===== src/rtl/serial_add_pkg.sv =====
// serial_add_pkg
//   Shared definitions for the bit-serial add controller.
//   - state_t : 2-bit FSM state encoding (IDLE / RUN / DONE)
// Optional feature macro used by serial_add_ctrl: SERIAL_ADD_SUB_EN
package serial_add_pkg;

  typedef enum logic [1:0] {
    ST_IDLE = 2'b00,
    ST_RUN  = 2'b01,
    ST_DONE = 2'b10
  } state_t;

endpackage : serial_add_pkg


===== src/rtl/serial_fa_cell.sv =====
// serial_fa_cell
//   Combinational 1-bit full adder; the single arithmetic cell that the
//   serial controller reuses on every bit.
//   Ports:
//     x, y  in  1  operand bits
//     cin   in  1  carry in
//     s     out 1  sum bit
//     cout  out 1  carry out
module serial_fa_cell (
  input  logic x,
  input  logic y,
  input  logic cin,
  output logic s,
  output logic cout
);

  // Plain sum / majority-carry equations of a full adder.
  always_comb begin
    s    = x ^ y ^ cin;
    cout = (x & y) | (x & cin) | (y & cin);
  end

endmodule : serial_fa_cell


===== src/rtl/serial_add_ctrl.sv =====
// serial_add_ctrl
//   Bit-serial adder: one full-adder cell sequenced over WIDTH cycles,
//   LSB first, wrapped in a start/busy/done handshake.
//   Parameters:
//     WIDTH  operand/result width (2..64)
//   Ports:
//     clk    in  1      rising-edge clock
//     rst    in  1      asynchronous active-high reset
//     start  in  1      request, honoured only in IDLE
//     a, b   in  WIDTH  operands, captured on the accepting edge
//     sub    in  1      subtract select (only with SERIAL_ADD_SUB_EN)
//     busy   out 1      high while the bits are being processed
//     done   out 1      one-cycle completion pulse
//     sum    out WIDTH  registered result, held until the next completion
//     car    out 1      registered carry-out (no-borrow flag when subtracting)
//   Configuration macro: SERIAL_ADD_SUB_EN adds the sub port and a-b mode.
module serial_add_ctrl
  import serial_add_pkg::*;
#(
  parameter int WIDTH = 16
) (
  input  logic             clk,
  input  logic             rst,
  input  logic             start,
  input  logic [WIDTH-1:0] a,
  input  logic [WIDTH-1:0] b,
`ifdef SERIAL_ADD_SUB_EN
  input  logic             sub,
`endif
  output logic             busy,
  output logic             done,
  output logic [WIDTH-1:0] sum,
  output logic             car
);

  localparam int CNT_W = $clog2(WIDTH);
  localparam logic [CNT_W-1:0] LAST_BIT = CNT_W'(WIDTH - 1);

  state_t           state;
  logic [WIDTH-1:0] sa;
  logic [WIDTH-1:0] sb;
  logic [WIDTH-1:0] sr;
  logic [CNT_W-1:0] cnt;
  logic             cy;

  logic             cell_s;
  logic             cell_c;

  logic [WIDTH-1:0] load_b;
  logic             load_cy;

  // The shared cell always sees the current LSBs and the carry flop.
  serial_fa_cell u_cell (
    .x    (sa[0]),
    .y    (sb[0]),
    .cin  (cy),
    .s    (cell_s),
    .cout (cell_c)
  );

  // Operand-B and carry seed chosen at accept time; subtraction is
  // a + ~b + 1, so the inverted operand pairs with a carry seed of 1.
`ifdef SERIAL_ADD_SUB_EN
  always_comb begin
    load_b  = sub ? ~b : b;
    load_cy = sub;
  end
`else
  always_comb begin
    load_b  = b;
    load_cy = 1'b0;
  end
`endif

  // Whole controller: FSM, datapath shift registers and registered outputs.
  // The counter stops at the last bit rather than incrementing so it never
  // wraps; sum/car only load on the RUN->DONE edge.
  always_ff @(posedge clk or posedge rst) begin
    if (rst) begin
      state <= ST_IDLE;
      busy  <= 1'b0;
      done  <= 1'b0;
      sum   <= '0;
      car   <= 1'b0;
      sa    <= '0;
      sb    <= '0;
      sr    <= '0;
      cnt   <= '0;
      cy    <= 1'b0;
    end else begin
      case (state)
        ST_IDLE: begin
          done <= 1'b0;
          if (start) begin
            state <= ST_RUN;
            busy  <= 1'b1;
            sa    <= a;
            sb    <= load_b;
            cy    <= load_cy;
            cnt   <= '0;
          end
        end
        ST_RUN: begin
          sa <= sa >> 1;
          sb <= sb >> 1;
          sr <= {cell_s, sr[WIDTH-1:1]};
          cy <= cell_c;
          if (cnt == LAST_BIT) begin
            state <= ST_DONE;
            busy  <= 1'b0;
            done  <= 1'b1;
            sum   <= {cell_s, sr[WIDTH-1:1]};
            car   <= cell_c;
          end else begin
            cnt <= cnt + 1'b1;
          end
        end
        ST_DONE: begin
          state <= ST_IDLE;
          done  <= 1'b0;
        end
        default: begin
          state <= ST_IDLE;
          busy  <= 1'b0;
          done  <= 1'b0;
        end
      endcase
    end
  end

endmodule : serial_add_ctrl


===== config.mk =====
export PLATFORM = ihp-sg13g2
export DESIGN_NAME = serial_add_ctrl
export DESIGN_NICKNAME = d
export VERILOG_FILES = /design/src/rtl/serial_add_pkg.sv /design/src/rtl/serial_fa_cell.sv /design/src/rtl/serial_add_ctrl.sv
export SDC_FILE = /design/constraint.sdc
export NUM_CORES = 1
export LEC_CHECK = 0
export BUFFER_PORTS_ARGS = -buffer_cell sg13g2_buf_1
export CORE_MARGIN = 24
export CORE_UTILIZATION = 60
export CTS_BUF_LIST = sg13g2_buf_2 sg13g2_buf_4 sg13g2_buf_8
export CTS_CLUSTER_SIZE = 8
export DETAILED_ROUTE_END_ITERATION = 12
export GPL_TIMING_DRIVEN = 1
export PLACE_DENSITY = 0.95
export SLEW_MARGIN = 30
export SYNTH_ARGS = -nofsm -noshare
export SYNTH_HDL_FRONTEND = slang
export SYNTH_SLANG_ARGS = --single-unit

===== constraint.sdc =====
create_clock -name clk -period 3.5 [get_ports clk]
set_input_delay 0 -clock clk [delete_from_list [all_inputs] [get_ports clk]]
set_output_delay 0 -clock clk [all_outputs]
set_load 0.005 [all_outputs]

==> impl_metrics.csv, run 1 <==
group,metric,value,unit
finish,finish.net_count,377,
synth,synth_cell_type_count,22,
clock_tree,numCtsBuffers,17,
global_routing,groute.layer.metal3.usage,0.09950,
run_status,failing_checks,"max-fanout violations",
flow_run,drv_cap,0,
worst_setup_path,critPathKind,"flip-flop to flip-flop",
clock_tree,postCtsSetupBuffers,0,
sta,rsz0062_at_grt,"false",
synth,synth_area_per_cell,26.25,um^2
synth,synth_area,5853,um^2
run_status,run_status,"complete, but fails checks",
routing,finalWirelength,11490,um
clock_tree,cts_htree_levels,4,
clock_tree,cell_at_the_root_of_the_clock_tree,"buf_4",
pwr,vdd_ir_drop_max,3.555,mV
die,tap-cell-count,0,
synth,synth-warning-count,1,
sta,slew_viol_final,0,
synth,synth_fp_nets,258,
global_routing,first_global_vias,2319,
pwr,switching_share,0.2200,
sta,drv_fanout,1,
global_routing,global_route.usage.metal2,0.2120,
die,die_height,146.8,um
clock_tree,cts.path.max_buffers,2,
pwr,power.switching,720.2,uW
pwr,p_int,2554,uW
clock_tree,cts_hold_buffers,36,
sta,finalSetupViolations,0,
die,fp.dieArea,21540,um^2
sta,fmax,0.6501,GHz
clock_tree,cts.reportedPaths.clkPinSlew,30,ps
clock_tree,cts.sinks,73,
finish,antenna_cells,0,
worst_setup_path,worst-endpoint-required,3710,ps
worst_setup_path,critPathMaxFanout,8,
worst_hold_path,whs_path_depth,2,
die,rows,25,
finish,syn2layout_area_growth,23.56,%
sta,max_slew_margin,0.8524,
clock_tree,tritoncts,"built",
worst_setup_path,crit_path_cell_trace,"nand4_1 > nor2_2 > buf_1 > buf_1 > mux2_1",
global_routing,grt_start_max_net_pins,17,
finish,utilization,0.7778,
worst_setup_path,crit_slowest_cell,"nand4_1",
worst_setup_path,regToRegStartpoint,"cnt[2]",
worst_setup_path,timing.critical_path.from_type,"flip-flop",
routing,vias,2252,
worst_setup_path,reg2reg_to,"sum[7]",
global_routing,grt.total_usage,0.07546,
worst_setup_path,timing.critical_path.arrival,1750,ps
worst_setup_path,critPathTopFamily,"simple AND/OR/NAND/NOR gates",
routing,drc,0,
sta,period_needed,1538,ps
pwr,finalPower,3274,uW
pwr,sequentialPowerShare,0.566,
routing,routed_len_inst,33.12,um
placed_design,gp_congestion,0.4925,
pwr,comb_power_share,0.258,
routing,avgViaCountPerCell,6.490,
die,initial_utilization,0.6295,
global_routing,use_metal4,0.004461,
worst_setup_path,cp.buffers_inverters,2,
clock_tree,cts_resized,0,
routing,detail_route.first_pass.iterations,4,
synth,ys_seq_area_frac,0.6110,
worst_setup_path,reg2reg_depth,5,
worst_setup_path,ff2ff_setup_slack,1960,ps
sta,clock_skew,5.760,ps
worst_hold_path,hp-start,"done",
global_routing,grt-ovfl-total,0,
global_routing,top_usage_layer,"Metal2",
worst_setup_path,crit_path_end_kind,"flip-flop",
global_routing,wire_length_of_the_first_global_routing_pass,17550,um
sta,final_hold_viol_count,0,
global_routing,antenna_found_initial,0,
worst_hold_path,min-delay-path-class,"flip-flop to flip-flop",
die,i_o_pin_total,54,
finish,final_layout_size_suffix_gt1_frac,0.05187,
pwr,pwr_density,452.7,nW/um^2
worst_hold_path,worst_min_delay_path_endpoint,"done",
die,die-width,146.8,um
routing,postRouteAntennaNets,0,
placed_design,hpwlAfterDp,7059,um
synth,synth-seq-cells,73,
worst_setup_path,critical_path_s_most_frequent_cell,"buf_1",
sta,tightest_slew,370.0,ps
worst_setup_path,worst_path_largest_cell_delay,280,ps
pwr,leakage,0.2002,uW
synth,postSynthCellCount,223,
sta,whs,307.4,ps
routing,drt_iter0_drc,160,
clock_tree,worstSkewPairLatency,330,ps
sta,post-route-period-util,0.4395,
pwr,clock_power_share,0.176,
die,floorplan.core_area,9299,um^2
sta,setup_total_negative_slack,0,ps
placed_design,port-buffer-count,53,
==> how the worst max path moves through the flow <==
| stage | slack [ps] | end | startpoint | depth (start not counted) |
|---|---|---|---|---|
| floorplan | 2020 | busy | rst | 1 |
| global placement | 2120 | sum[1] | cnt[2] | 5 |
| detailed placement | 2000 | sum[5] | cnt[2] | 5 |
| CTS | 1980 | sum[10] | cnt[2] | 5 |
| global route | 1820 | sum[8] | cnt[0] | 5 |
| finish | 1960 | sum[7] | cnt[2] | 5 |
==> flip-flops by register name, indices dropped and copies added (netlist names) <==
signal and cells:
car 1, state 2, busy 1, sb 16, cy 1, sr 15
sum 16, done 1, cnt 4, sa 16
==> power groups by stage <==
stage	clock, uW	sequential [uW]	combinational [uW]
finish	577	1850	845
global route	625	1890	919
CTS	575	1840	813
detailed placement	0	1850	787
global placement	0	1840	746
floorplan	0	1800	650
==> cell type report <==
cell class,count,area [um^2]
Clock inverter,7,38.10
Fill cell,294,2067
Clock buffer,17,391.9
Inverter,9,48.99
Timing Repair Buffer,112,1139
Sequential cell,73,3576
Multi-Input combinational cell,129,2038
==> through the flow <==
step                      instances  cell area [um^2]  setup WS (ps)
after global placement          287              6214           2122
after global routing            347              7232           1818
after floorplan                 223              5853           2021
after CTS                       347              7232           1982
after detailed placement        287              6214           1996
final                           347              7232           1962
==> worst register-to-register path: stages (launching register included) <==
cell and delay [ps]:
dfrbpq_1 220, nand4_1 280, nor2_2 230, buf_1 240
buf_1 250, mux2_1 210
==> cells in the mapped netlist <==
| master | n | area share |
|---|---|---|
| inv_1 | 9 | 0.0084 |
| buf_2 | 6 | 0.0093 |
| nand2_1 | 3 | 0.0037 |
| nand2b_1 | 3 | 0.0046 |
| a22oi_1 | 1 | 0.0019 |
| buf_4 | 3 | 0.0074 |
| nor2_1 | 1 | 0.0012 |
| and2_1 | 2 | 0.0031 |
| buf_8 | 2 | 0.0081 |
| buf_16 | 1 | 0.0077 |
| nor2_2 | 1 | 0.0019 |
| a21oi_1 | 5 | 0.0077 |
| dfrbpq_1 | 73 | 0.61 |
| nand4_1 | 2 | 0.0037 |
| o21ai_1 | 5 | 0.0077 |
| a21o_1 | 3 | 0.0065 |
| nor3_1 | 4 | 0.0062 |
| and4_1 | 2 | 0.0050 |
| mux2_1 | 92 | 0.29 |
| or2_1 | 2 | 0.0031 |
| nor2b_1 | 1 | 0.0015 |
| xnor2_1 | 2 | 0.0050 |
==> cells by family after synthesis <==
group / share of synthesized area
buf+inv: 0.04092
flops: 0.6110
simple gates: 0.03410
mux: 0.2852
xor+xnor: 0.004960
compound gates: 0.02386
==> routing by layer <==
metal,up-vias,wire length [um]
Metal5,-,18
Metal4,3,1019
Metal3,131,4266
Metal2,1024,6189
Metal1,1094,-
==> cells in the final DEF (no fill, tap or decap) <==
| master | synthesis | routed |
|---|---|---|
| or2_1 | 2 | 2 |
| nor2b_1 | 1 | 1 |
| dfrbpq_1 | 73 | 73 |
| nor3_1 | 4 | 4 |
| xnor2_1 | 2 | 2 |
| nor2_1 | 1 | 1 |
| and2_1 | 2 | 2 |
| inv_1 | 9 | 16 |
| and4_1 | 2 | 2 |
| a21o_1 | 3 | 3 |
| nand4_1 | 2 | 2 |
| nand2_1 | 3 | 3 |
| buf_8 | 2 | 16 |
| nand2b_1 | 3 | 3 |
| o21ai_1 | 5 | 5 |
| dlygate4sd3_1 | 0 | 36 |
| a22oi_1 | 1 | 1 |
| a21oi_1 | 5 | 5 |
| buf_1 | 0 | 76 |
| nor2_2 | 1 | 1 |
| buf_4 | 3 | 1 |
| mux2_1 | 92 | 92 |
(Power assumes the default switching activity.)
==> inputs of run 2 (changes only) <==
--- a/config.mk
+++ b/config.mk
@@ -7,12 +7,12 @@
 export LEC_CHECK = 0
 export BUFFER_PORTS_ARGS = -buffer_cell sg13g2_buf_1
 export CORE_MARGIN = 24
-export CORE_UTILIZATION = 60
+export CORE_UTILIZATION = 57
 export CTS_BUF_LIST = sg13g2_buf_2 sg13g2_buf_4 sg13g2_buf_8
 export CTS_CLUSTER_SIZE = 8
 export DETAILED_ROUTE_END_ITERATION = 12
 export GPL_TIMING_DRIVEN = 1
-export PLACE_DENSITY = 0.95
+export PLACE_DENSITY = 0.92
 export SLEW_MARGIN = 30
 export SYNTH_ARGS = -nofsm -noshare
 export SYNTH_HDL_FRONTEND = slang
==> constraint.sdc (replaced) <==
create_clock -name clk -period 1.51 [get_ports clk]
set_input_delay 0 -clock clk [delete_from_list [all_inputs] [get_ports clk]]
set_output_delay 0 -clock clk [all_outputs]
set_load 0.005 [all_outputs]
==> run 2 against run 1 <==
Compared with the run above:
- the run still ends with max-fanout violations unresolved
- cell count grew 1.4%
- routed wire length is 17% lower
- setup slack lost 1600 ps
- fmax increased by 29%
- global-route usage fell by 1.4 points
==> impl_metrics.csv, run 2 (synthesis gave the netlist of run 1 again) <==
group,metric,value,unit
run_status,run_status,"complete, but fails checks",
run_status,failing_checks,"max-fanout violations",
die,rows,26,
clock_tree,postCtsSetupBuffers,0,
sta,rsz0062_at_grt,"false",
worst_setup_path,worst-endpoint-required,1720,ps
clock_tree,cts_htree_levels,4,
worst_hold_path,worst_min_delay_path_endpoint,"done",
global_routing,antenna_found_initial,0,
sta,fmax,0.8405,GHz
worst_setup_path,timing.critical_path.arrival,1400,ps
worst_setup_path,regToRegStartpoint,"state[1]",
clock_tree,cts_resized,0,
clock_tree,tritoncts,"built",
sta,post-route-period-util,0.7879,
finish,commonest_cells_after_routing_fill_and_taps_aside,"mux2_1, buf_1, dfrbpq_1, dlygate4sd3_1",
worst_setup_path,critPathMaxFanout,8,
clock_tree,cell_at_the_root_of_the_clock_tree,"buf_4",
routing,finalWirelength,9553,um
placed_design,hpwlAfterDp,6732,um
pwr,vdd_ir_drop_max,10.21,mV
die,initial_utilization,0.5880,
sta,setup_total_negative_slack,0,ps
routing,routed_len_inst,27.14,um
sta,whs,300.2,ps
die,die-width,149.3,um
sta,drv_fanout,1,
die,tap-cell-count,0,
sta,clock_skew,2.081,ps
die,i_o_pin_total,54,
sta,finalSetupViolations,0,
placed_design,detailedPlace.worstSlack,346.1,ps
die,floorplan.core_area,9954,um^2
clock_tree,worstSkewPairLatency,330,ps
routing,drc,0,
flow_run,drv_cap,0,
clock_tree,numCtsBuffers,17,
sta,max_slew_margin,0.8911,
finish,syn2layout_area_growth,24.40,%
routing,detail_route.first_pass.iterations,4,
finish,layout.cells.most_common,"mux2_1",
finish,antenna_cells,0,
finish,layout.cell_area.non_filler,7281,um^2
global_routing,grt_start_max_net_pins,17,
global_routing,grt-ovfl-total,0,
worst_setup_path,timing.critical_path.from_type,"flip-flop",
global_routing,grt.total_usage,0.06166,
sta,final_hold_viol_count,0,
die,die_height,149.3,um
sta,tightest_slew,273.1,ps
global_routing,wire_length_of_the_first_global_routing_pass,14830,um
sta,slew_viol_final,0,
clock_tree,cts.reportedPaths.clkPinSlew,30,ps
placed_design,gp_congestion,0.4982,
clock_tree,cts.path.max_buffers,2,
worst_hold_path,hp-start,"done",
worst_setup_path,critPathKind,"flip-flop to flip-flop",
routing,vias,2064,
finish,largest_registers,"sa: 16 flops, sb: 16 flops, sum: 16 flops",
finish,final_layout_size_suffix_gt1_frac,0.06250,
routing,drt_iter0_drc,66,
placed_design,port-buffer-count,53,
sta,period_needed,1190,ps
worst_hold_path,whs_path_depth,2,
worst_hold_path,min-delay-path-class,"flip-flop to flip-flop",
worst_setup_path,reg2reg_to,"sum[8]",
die,fp.dieArea,22300,um^2
routing,postRouteAntennaNets,0,
worst_setup_path,crit_path_end_kind,"flip-flop",
global_routing,first_global_vias,2216,
worst_setup_path,ff2ff_setup_slack,320,ps
sta,setup_ws,320.3,ps
clock_tree,cts.sinks,73,
finish,finish.net_count,382,
worst_setup_path,reg2reg_depth,4,
routing,avgViaCountPerCell,5.864,
clock_tree,cts_hold_buffers,36,
pwr,pwr_density,1021,nW/um^2
placed_design,detailed_place.area,6263,um^2
pwr,leakage,0.2333,uW
-- run 2: per-layer routing --
metal	global-route usage	wire, um	vias to the layer above
Metal2	0.1631	5420	925
Metal3	0.09195	3930	37
Metal1	-	-	1102
Metal4	0	202	0
Metal5	0	0	-
-- run 2: worst max path at each step --
stage / start / slack [ps] / cells after the start / to
floorplan: rst / 30 / 1 / busy
global placement: state[1] / 370 / 4 / sum[1]
detailed placement: state[1] / 350 / 4 / sum[8]
CTS: state[1] / 300 / 4 / sum[8]
global route: state[1] / 230 / 4 / sum[8]
finish: state[1] / 320 / 4 / sum[8]
-- run 2: worst max-delay path, cell delays in order, from the launching register on --
cell	delay [ps]
dfrbpq_1	250
nand2b_1	240
nor2_2	200
buf_2	190
mux2_1	190
-- run 2: cell type report --
class	instances	area (um^2)
sequential	73	3576
fill	370	2673
multi-input combinational	129	2038
timing repair buffer	117	1188
clock buffer	17	391.9
inverter	9	48.99
clock inverter	7	38.10
-- run 2: metrics by stage --
step / std cells / power [uW] / utilization
after floorplan: 223 / 5685 / -
after global placement: 292 / 5999 / 0.6292
after detailed placement: 292 / 6110 / 0.6292
after CTS: 352 / 7481 / 0.7315
after global routing: 352 / 7809 / 0.7315
final: 352 / 7432 / 0.7315
-- run 2: power by group --
part           internal [uW]  switching (uW)
Clock                    811             485
Sequential              3900             366
Combinational           1220             650
Total                   5930            1500
